--- src/rtl/mem_map_pkg.sv ---
// Address map, STATUS layout and TX FIFO sizing shared by the memory/IO bridge
// and its TX FIFO.
package mem_map_pkg;
  localparam logic [31:0] MMIO_LED_ADDR    = 32'hFFFF_0000;
  localparam logic [31:0] MMIO_TXDATA_ADDR = 32'hFFFF_0004;
  localparam logic [31:0] MMIO_STATUS_ADDR = 32'hFFFF_0008;
  localparam logic [31:0] MMIO_CYCLES_ADDR = 32'hFFFF_000C;

  localparam int STATUS_FULL_BIT  = 0;
  localparam int STATUS_EMPTY_BIT = 1;
  localparam int STATUS_COUNT_LSB = 2;
  localparam int STATUS_COUNT_W   = 3;
  localparam int STATUS_OVF_BIT   = 5;

  localparam int TX_FIFO_DEPTH = 4;
  localparam int TX_PTR_W      = 2;
  localparam int TX_CNT_W      = 3;

  localparam logic [31:0] UNMAPPED_RDATA = 32'h0000_0000;
endpackage

--- src/rtl/tx_fifo.sv ---
// Four-entry byte FIFO feeding the TX consumer. Handshake: a byte transfers on
// a rising edge where valid (!empty_o) and ready (pop_i) are both high.
module tx_fifo
  import mem_map_pkg::*;
(
  input  logic                clk_i,
  input  logic                reset_i,
  input  logic                push_i,
  input  logic [7:0]          push_data_i,
  input  logic                pop_i,
  output logic [7:0]          data_o,
  output logic                full_o,
  output logic                empty_o,
  output logic [TX_CNT_W-1:0] count_o
);
  logic [7:0]          mem_q [TX_FIFO_DEPTH];
  logic [7:0]          mem_d [TX_FIFO_DEPTH];
  logic [TX_PTR_W-1:0] rd_ptr_q, rd_ptr_d;
  logic [TX_PTR_W-1:0] wr_ptr_q, wr_ptr_d;
  logic [TX_CNT_W-1:0] count_q, count_d;
  logic                do_push, do_pop;

  assign full_o  = (count_q == TX_CNT_W'(TX_FIFO_DEPTH));
  assign empty_o = (count_q == '0);
  assign count_o = count_q;
  assign data_o  = mem_q[rd_ptr_q];

  // Fullness is judged on the start-of-cycle count, so a pop never makes room
  // for a push on the same edge.
  assign do_push = push_i && !full_o;
  assign do_pop  = pop_i && !empty_o;

  always_comb begin
    mem_d    = mem_q;
    rd_ptr_d = rd_ptr_q;
    wr_ptr_d = wr_ptr_q;
    count_d  = count_q + TX_CNT_W'(do_push) - TX_CNT_W'(do_pop);
    if (do_push) begin
      mem_d[wr_ptr_q] = push_data_i;
      wr_ptr_d        = wr_ptr_q + TX_PTR_W'(1);
    end
    if (do_pop) begin
      rd_ptr_d = rd_ptr_q + TX_PTR_W'(1);
    end
  end

  always_ff @(posedge clk_i) begin
    if (reset_i) begin
      rd_ptr_q <= '0;
      wr_ptr_q <= '0;
      count_q  <= '0;
    end else begin
      rd_ptr_q <= rd_ptr_d;
      wr_ptr_q <= wr_ptr_d;
      count_q  <= count_d;
    end
  end

  always_ff @(posedge clk_i) begin
    mem_q <= mem_d;
  end
endmodule

--- src/rtl/mem_io_bridge.sv ---
// Single-cycle data-memory port for a small core: word RAM at address 0 plus
// LED, TX FIFO, STATUS and free-running cycle counter registers at 0xFFFF_0000.
module mem_io_bridge
  import mem_map_pkg::*;
#(
  parameter int RAM_WORDS = 64
) (
  input  logic        clk_i,
  input  logic        reset_i,
  input  logic        enable_wmem_i,
  input  logic [31:0] addr_i32,
  input  logic [31:0] write_data_i32,
  output logic [31:0] read_data_o32,
  output logic [7:0]  led_o8,
  output logic [7:0]  tx_data_o8,
  output logic        tx_valid_o,
  input  logic        tx_ready_i
);
  localparam int RAM_AW = $clog2(RAM_WORDS);

  logic [31:0]         ram_q [RAM_WORDS];
  logic [RAM_AW-1:0]   ram_idx;
  logic                sel_ram, sel_led, sel_txdata, sel_status, sel_cycles;
  logic [7:0]          led_q, led_d;
  logic                ovf_q, ovf_d;
  logic [31:0]         cycles_q, cycles_d;
  logic [31:0]         status_word;
  logic                fifo_push, fifo_pop, fifo_full, fifo_empty;
  logic [TX_CNT_W-1:0] fifo_count;
  logic                unused_addr_bits;

  // Byte lanes are not decoded: every access is a full word.
  assign unused_addr_bits = ^addr_i32[1:0];
  assign ram_idx    = addr_i32[RAM_AW+1:2];
  assign sel_ram    = (addr_i32[31:RAM_AW+2] == '0);
  assign sel_led    = (addr_i32[31:2] == MMIO_LED_ADDR[31:2]);
  assign sel_txdata = (addr_i32[31:2] == MMIO_TXDATA_ADDR[31:2]);
  assign sel_status = (addr_i32[31:2] == MMIO_STATUS_ADDR[31:2]);
  assign sel_cycles = (addr_i32[31:2] == MMIO_CYCLES_ADDR[31:2]);

  assign fifo_push  = enable_wmem_i && sel_txdata && !fifo_full;
  assign fifo_pop   = tx_valid_o && tx_ready_i;
  assign tx_valid_o = !fifo_empty;
  assign led_o8     = led_q;

  tx_fifo u_tx_fifo (
    .clk_i       (clk_i),
    .reset_i     (reset_i),
    .push_i      (fifo_push),
    .push_data_i (write_data_i32[7:0]),
    .pop_i       (fifo_pop),
    .data_o      (tx_data_o8),
    .full_o      (fifo_full),
    .empty_o     (fifo_empty),
    .count_o     (fifo_count)
  );

  always_comb begin
    status_word                                     = '0;
    status_word[STATUS_FULL_BIT]                    = fifo_full;
    status_word[STATUS_EMPTY_BIT]                   = fifo_empty;
    status_word[STATUS_COUNT_LSB +: STATUS_COUNT_W] = fifo_count;
    status_word[STATUS_OVF_BIT]                     = ovf_q;
  end

  always_comb begin
    read_data_o32 = UNMAPPED_RDATA;
    if (sel_ram)         read_data_o32 = ram_q[ram_idx];
    else if (sel_led)    read_data_o32 = {24'h0, led_q};
    else if (sel_txdata) read_data_o32 = 32'h0;
    else if (sel_status) read_data_o32 = status_word;
    else if (sel_cycles) read_data_o32 = cycles_q;
  end

  // A dropped TXDATA write is applied after the STATUS clear so it wins.
  always_comb begin
    led_d    = led_q;
    ovf_d    = ovf_q;
    cycles_d = cycles_q + 32'd1;
    if (enable_wmem_i) begin
      if (sel_led)                 led_d    = write_data_i32[7:0];
      if (sel_status)              ovf_d    = 1'b0;
      if (sel_txdata && fifo_full) ovf_d    = 1'b1;
      if (sel_cycles)              cycles_d = 32'h0;
    end
  end

  always_ff @(posedge clk_i) begin
    if (reset_i) begin
      led_q    <= '0;
      ovf_q    <= 1'b0;
      cycles_q <= '0;
    end else begin
      led_q    <= led_d;
      ovf_q    <= ovf_d;
      cycles_q <= cycles_d;
    end
  end

  always_ff @(posedge clk_i) begin
    if (!reset_i && enable_wmem_i && sel_ram) begin
      ram_q[ram_idx] <= write_data_i32;
    end
  end
endmodule

--- config.mk ---
export PLATFORM = asap7
export DESIGN_NAME = mem_io_bridge
export DESIGN_NICKNAME = d
export VERILOG_FILES = /design/src/rtl/mem_map_pkg.sv /design/src/rtl/tx_fifo.sv /design/src/rtl/mem_io_bridge.sv
export SDC_FILE = /design/constraint.sdc
export NUM_CORES = 2
export LEC_CHECK = 0
export BUFFER_PORTS_ARGS = -buffer_cell BUFx2_ASAP7_75t_R
export CAP_MARGIN = 20
export CORE_MARGIN = 0.75
export CORE_UTILIZATION = 57
export CORNER = WC
export DETAILED_ROUTE_END_ITERATION = 7
export GPL_ROUTABILITY_DRIVEN = 0
export PLACE_DENSITY = 0.87
export RECOVER_POWER = 50
export SYNTH_ARGS = -nofsm -noshare
export SYNTH_HDL_FRONTEND = slang
export SYNTH_SLANG_ARGS = --single-unit
--- constraint.sdc ---
# times in ps, capacitances in fF
create_clock -name clk_i -period 600 [get_ports clk_i]
set_input_delay 60 -clock clk_i [delete_from_list [all_inputs] [get_ports clk_i]]
set_output_delay 60 -clock clk_i [all_outputs]
set_load 0.5 [all_outputs]
# Yosys cells after proc, flatten, opt, wreduce, memory -nomap -nowiden
# Memories as Yosys holds them, arrays and structs flattened.
# Cells that the tools add are included.
# totals
ramBits,2048
n_memories,1
reg_bits,80
input_bits,68
wordCells,60
# memory_table
name,depth,word_bits,read_ports,rd_ports_with_merged_regs,write_ports,line_no,rtl
ram_q,64,32,1,0,1,mem_io_bridge.sv:21,logic [31:0] ram_q [RAM_WORDS];
# classes
eq_ne,5
mux,17
n_lt_le_gt_ge,3
n_addsub,5
reduce_logical,17
bitwise,2
# ops
op,count
$mux W32,7
$eq A30 B30 Y1 const B,4
$add A32 B1 Y32 const B,1
$bwmux W32,1
$logic_not A24 Y1,1
$mux W8,3
$bmux W8 S2,1
$demux W8 S2,1
$logic_and A1 B1 Y1,9
$ge A3 B3 Y1 const B,2
$not A2 Y3,2
$add A2 B1 Y2 const B,2
$mux W1,4
$reduce_and A2 Y1,2
$add A3 B1 Y3,1
$eq A3 B3 Y1 const B,1
$logic_not A1 Y1,3
$logic_not A3 Y1,1
$lt A3 B1 Y1 const B,1
$sub A3 B1 Y3,1
$reduce_bool A2 Y1,1

# Depth between registers and ports, before layout
# depth
ltp_word,6
mapped_depth,11

# Hierarchy
# A second synthesis with hierarchy kept.
# hier_totals
hier_cells,11631
hier_area_um2,1455.230
# modules_own_cells
module,instances,seq_area_each_um2,cells_each,area_each_um2
mem_io_bridge,1,609.152,11404,1426.668
tx_fifo,1,11.372,227,28.562

# Worst setup path after synthesis
# Ideal clock, no wire load.
# synth_path
path_kind,reg-to-reg
start,reg cycles_q[0]
end,reg cycles_q[31]
setup_time_ps,27.6
required_time_ps,572.4
slack_ps,-8.4
t_arrival_ps,580.8
path_buffers,1
synth_period_minus_slack_ps,608.4
path_stages_with_launch,9
path_cell_list,DFFHQNx1 -> OR4x2 -> OR3x2 -> OR3x2 -> OR5x1 -> BUFx6f -> OR4x1 -> XOR2x2 -> AND2x4
# synth_via
elab_chain_len,3
# synth_lines
element,line_no,rtl
from (decl),mem_io_bridge.sv:26,"logic [31:0] cycles_q, cycles_d;"
from (signal assigned),mem_io_bridge.sv:96,cycles_q <= cycles_d;
$add A32 B1 Y32 *,mem_io_bridge.sv:79,cycles_d = cycles_q + 32'd1;
$mux W32,mem_io_bridge.sv:84,if (sel_cycles) cycles_d = 32'h0;
$mux W32 *,mem_io_bridge.sv:80,if (enable_wmem_i) begin
# Every way passes the cells marked *; elsewhere a longest branch is shown, timed or not.
# A chain may end at the register's enable or synchronous reset.

# Worst setup path after layout
# layout_path
start,mem ram_q[23][27]
end,out read_data_o32[27]
# layout_via
elab_chain_len,2
# layout_lines
element,line_no,rtl
from (decl),mem_io_bridge.sv:21,
$mem_v2 Z64 W32,-,
$mux W32,mem_io_bridge.sv:68,if (sel_ram) read_data_o32 = ram_q[ram_idx];
to (decl),mem_io_bridge.sv:13,"output logic [31:0] read_data_o32,"
# No other way between the ends.

==> metrics.log <==
[metrics] combinational family with the most area after synthesis: compound AO/OA/AOI/OAI gates
[metrics] Clock H-tree levels: 3
[metrics] global routing usage on M4: 6.98%
[metrics] area fraction in compound gates after synthesis: 27.6%
[metrics] DRC violation total after the first TritonRoute iteration: 3292
[metrics] die footprint: 2570 um^2
[metrics] Setup crit start kind: flop
[metrics] most used cells in the layout excluding fill and tap cells: DFFHQNx1_ASAP7_75t_R (2128), NAND2x1_ASAP7_75t_R (2090), OA21x2_ASAP7_75t_R (2065)
[metrics] routing usage on M2: 38.8%
[metrics] transition time at the pin with the least slew margin: 329 ps
[metrics] distinct cell type count after synthesis: 42
[metrics] outcome: complete, but fails checks
[metrics] Async SR Flop Fraction: 0%
[metrics] fraction of final layout cells with drive strength greater than 1: 45.8%
[metrics] detailed-route vias per instance: 9.73
[metrics] die extent in x: 50.7 um
[metrics] wire length of the first global-routing pass: 56600 um
[metrics] total negative setup slack: -1957 ps
[metrics] slowest stage cell on the critical path: OR4x1_ASAP7_75t_R
[metrics] wire length on M3: 19200 um
[metrics] RSZ-0062 raised after global routing: true
[metrics] clock buffer count from CTS: 109
[metrics] average routed wire per standard cell: 3.77 um
[metrics] clock tree sinks: 2128
[metrics] mean post-synth cell area: 0.140 um^2
[metrics] total length of routed wires: 40200 um
[metrics] number of global-route vias before repair: 90.1k
[metrics] number of maximum-capacitance constraint violations: 0
[metrics] M4 Routed Length: 8150 um
[metrics] xor and xnor fraction of the mapped netlist area: 0.0929%
[metrics] part of the Yosys area used for sequential elements: 44.9%
[metrics] Max-slew headroom: -2.92%
[metrics] most frequently used flop master after synthesis: DFFHQNx1_ASAP7_75t_R
[metrics] Hold Violations, Final: 0
[metrics] failing checks: max-slew violations, negative setup slack
[metrics] Worst Clk Skew: 16.3 ps
[metrics] number of nets produced by synthesis: 9933
[metrics] buffer cell driving the clock tree root: BUFx16f_ASAP7_75t_R
[metrics] total track usage: 17.9%
[metrics] PnR worst setup slack: -53.4 ps
[metrics] number of warnings printed during yosys synthesis: 1
[metrics] area growth from synthesis to layout: 8.15%
[metrics] ratio of final minimum period to clock period: 109%
[metrics] area fraction in and, or, nand and nor cells after synthesis: 20.3%
[metrics] sum of routed wire segments on M2: 10900 um
[metrics] total non-filler cell area in the finished layout: 1490 um^2
[metrics] crit-path max cell delay: 93 ps
[metrics] static leakage: 21800 nW
[metrics] post-synth top area cell: DFFHQNx1_ASAP7_75t_R
[metrics] Detail Placement HPWL: 26200 um
[metrics] Initial DRT Pass Iterations: 6
[metrics] hold crit path type: primary input to flop
[metrics] worst-path maximum fanout: 2
[metrics] M3 layer usage reported by global route: 36.8%
[metrics] Top Ports: 117
[metrics] die span in y: 50.7 um
[metrics] GRT Max-Usage Layer: M2
[metrics] Cell Area, Placed: 1410 um^2
[metrics] Adder-Cell Fraction of Synth Area: 0%
[metrics] NumNets Final: 10.2k
[metrics] arrival time worst endpoint: 593 ps
[metrics] dominant cells by area after synthesis: DFFHQNx1_ASAP7_75t_R (45%), OA21x2_ASAP7_75t_R (15%), NAND2x1_ASAP7_75t_R (13%)
[metrics] clock tree from TritonCTS: built
[metrics] final setup vio count: 176
[metrics] total of flip-flops plus latches after synthesis: 2128
[metrics] CP Cell Sequence: AND2x2 > AO21x1 > OA222x2 > AO21x1 > OAI21x1 > OR4x1 > AO21x1 > BUFx3
[metrics] cell class contributing the biggest share of worst-path delay: compound AO/OA/AOI/OAI gates
[metrics] maximum clock frequency: 1.53 GHz
[metrics] Power per Cell Area: 4530 nW/um^2
[metrics] maximum number of pins on one net before global-route repair: 72
[metrics] Initial Utilization: 57.1%
[metrics] min Tclk post-route: 653 ps
[metrics] PnR Total Power: 6.77 mW
[metrics] Bufs on Longest Clock Path: 3
[metrics] most frequent standard cell in the layout excluding fill and tap cells: DFFHQNx1_ASAP7_75t_R
[metrics] Port Buffers: 114
[metrics] post-detailed-route DRC marker count: 0
[metrics] row cnt: 182
[metrics] DRT antenna net count: 0
[metrics] cell mode on critical path: AO21x1_ASAP7_75t_R
[metrics] CP Class: flop to output port
[metrics] via count: 104k
[metrics] antenna diode count: 0
[metrics] sort of element at the end of the critical path: output port
[metrics] maximum vdd ir drop: 0.00341 V
[metrics] number of buffers and inverters on the critical path: 1
[metrics] Worst-Skew Late Latency: 151 ps
[metrics] share of Yosys cell area claimed by the top area cell type: 44.9%
[metrics] WP data required: 540 ps
[metrics] Max Slew Vio Count: 42
[metrics] GRT overflow: 0
[metrics] Reg clk slew, reported paths: 23 ps
[metrics] cell count after synthesis: 9865
[metrics] Syn Std Cell Area: 1380 um^2
[metrics] standard cell core area: 2420 um^2
[worst register-to-register path: cells and delay by family, from the launching register on]
kind / cells / stage delay, ps
compound gates: 1 / 43
buf+inv: 1 / 52
flops: 1 / 95
simple gates: 6 / 374
[path summary, 6_finish.rpt]
check	slack, ps	endpoint	cells after the start	start
worst max register to register	6	cycles_q[28]	8	cycles_q[3]
worst min register to register	96	cycles_q[30]	1	cycles_q[30]
worst min-delay path	13	ram_q[47][17]	2	write_data_i32[17]
worst max-delay path	-53	read_data_o32[27]	8	ram_q[23][27]
[cell usage after synthesis, drive strengths merged (28+ instances only)]
library cell     n
BUF           1122
OR4            136
OA22           260
OA33           355
OA21          2065
OAI21           28
OR2             67
INV             72
DFFHQN        2128
AND2           192
NOR2            82
AND4            95
NAND2         2101
OA211          170
AND3           135
OAI22          158
AO21           282
OR3            306
[metrics by stage]
| stage | instances | hold slack [ps] | utilization (%) | setup WS [ps] |
|---|---|---|---|---|
| floorplan | 9865 | 51.3 | - | -8.40 |
| global placement | 10300 | 90.7 | 58.4 | -87.0 |
| detailed placement | 10300 | 94.2 | 58.4 | -89.1 |
| CTS | 10600 | 1.99 | 61.8 | -56.3 |
| global route | 10700 | 13.0 | 61.8 | -58.2 |
| finish | 10700 | 13.4 | 61.8 | -53.4 |
[power by group]
| part | total [mW] | leakage, nW | internal [mW] | switching, mW |
|---|---|---|---|---|
| clock network | 2.89 | 1340 | 1.72 | 1.16 |
| logic | 0.581 | 13400 | 0.255 | 0.312 |
| registers | 3.31 | 7070 | 3.30 | 0.000264 |
| total | 6.77 | 21800 | 5.28 | 1.47 |
[logic make-up (layout without fill, tap and decap cells)]
kind of cell / count (synthesis) / in the layout
flip-flops: 2128 / 2128
AO/OA/AOI/OAI: 3383 / 3383
buffers and inverters: 1194 / 1534
AND/OR/NAND/NOR: 3152 / 3152
XOR/XNOR: 8 / 8
[area by class of cell]
cell class	count	area, um^2
sequential	2128	621
timing repair buffer	1262	127
fill	9993	924
inverter	72	3.31
tap	456	13.3
clock buffer	172	58.5
multi-input combinational	6543	667
clock inverter	28	3.25
[flip-flops by register name, indices dropped and copies added, names as in the netlist]
| name | cells |
|---|---|
| u_tx_fifo.mem_q | 32 |
| ovf_q | 1 |
| u_tx_fifo.rd_ptr_q | 2 |
| led_o8 | 8 |
| u_tx_fifo.wr_ptr_q | 2 |
| cycles_q | 32 |
| ram_q | 2048 |
| u_tx_fifo.count_o | 3 |
[metal layers]
layer | up-vias | share of wire, %
M1 | 35100 | -
M2 | 55600 | 27
M3 | 11600 | 48
M4 | 1246 | 20
M5 | 57 | 4.3
M6 | 6 | 0.29
M7 | - | 0.062
[what timing repair did]
item / 4_1_cts / 5_1_grt
setup buffers: 88 / 51
gates cloned: 14 / 7
hold buffers: 36 / 0
resized for setup: 203 / 77
hold endpoints to repair: 495 / 0
pin swaps: 130 / 68
setup endpoints to repair: 32 / 33
(Power assumes the default switching activity.)
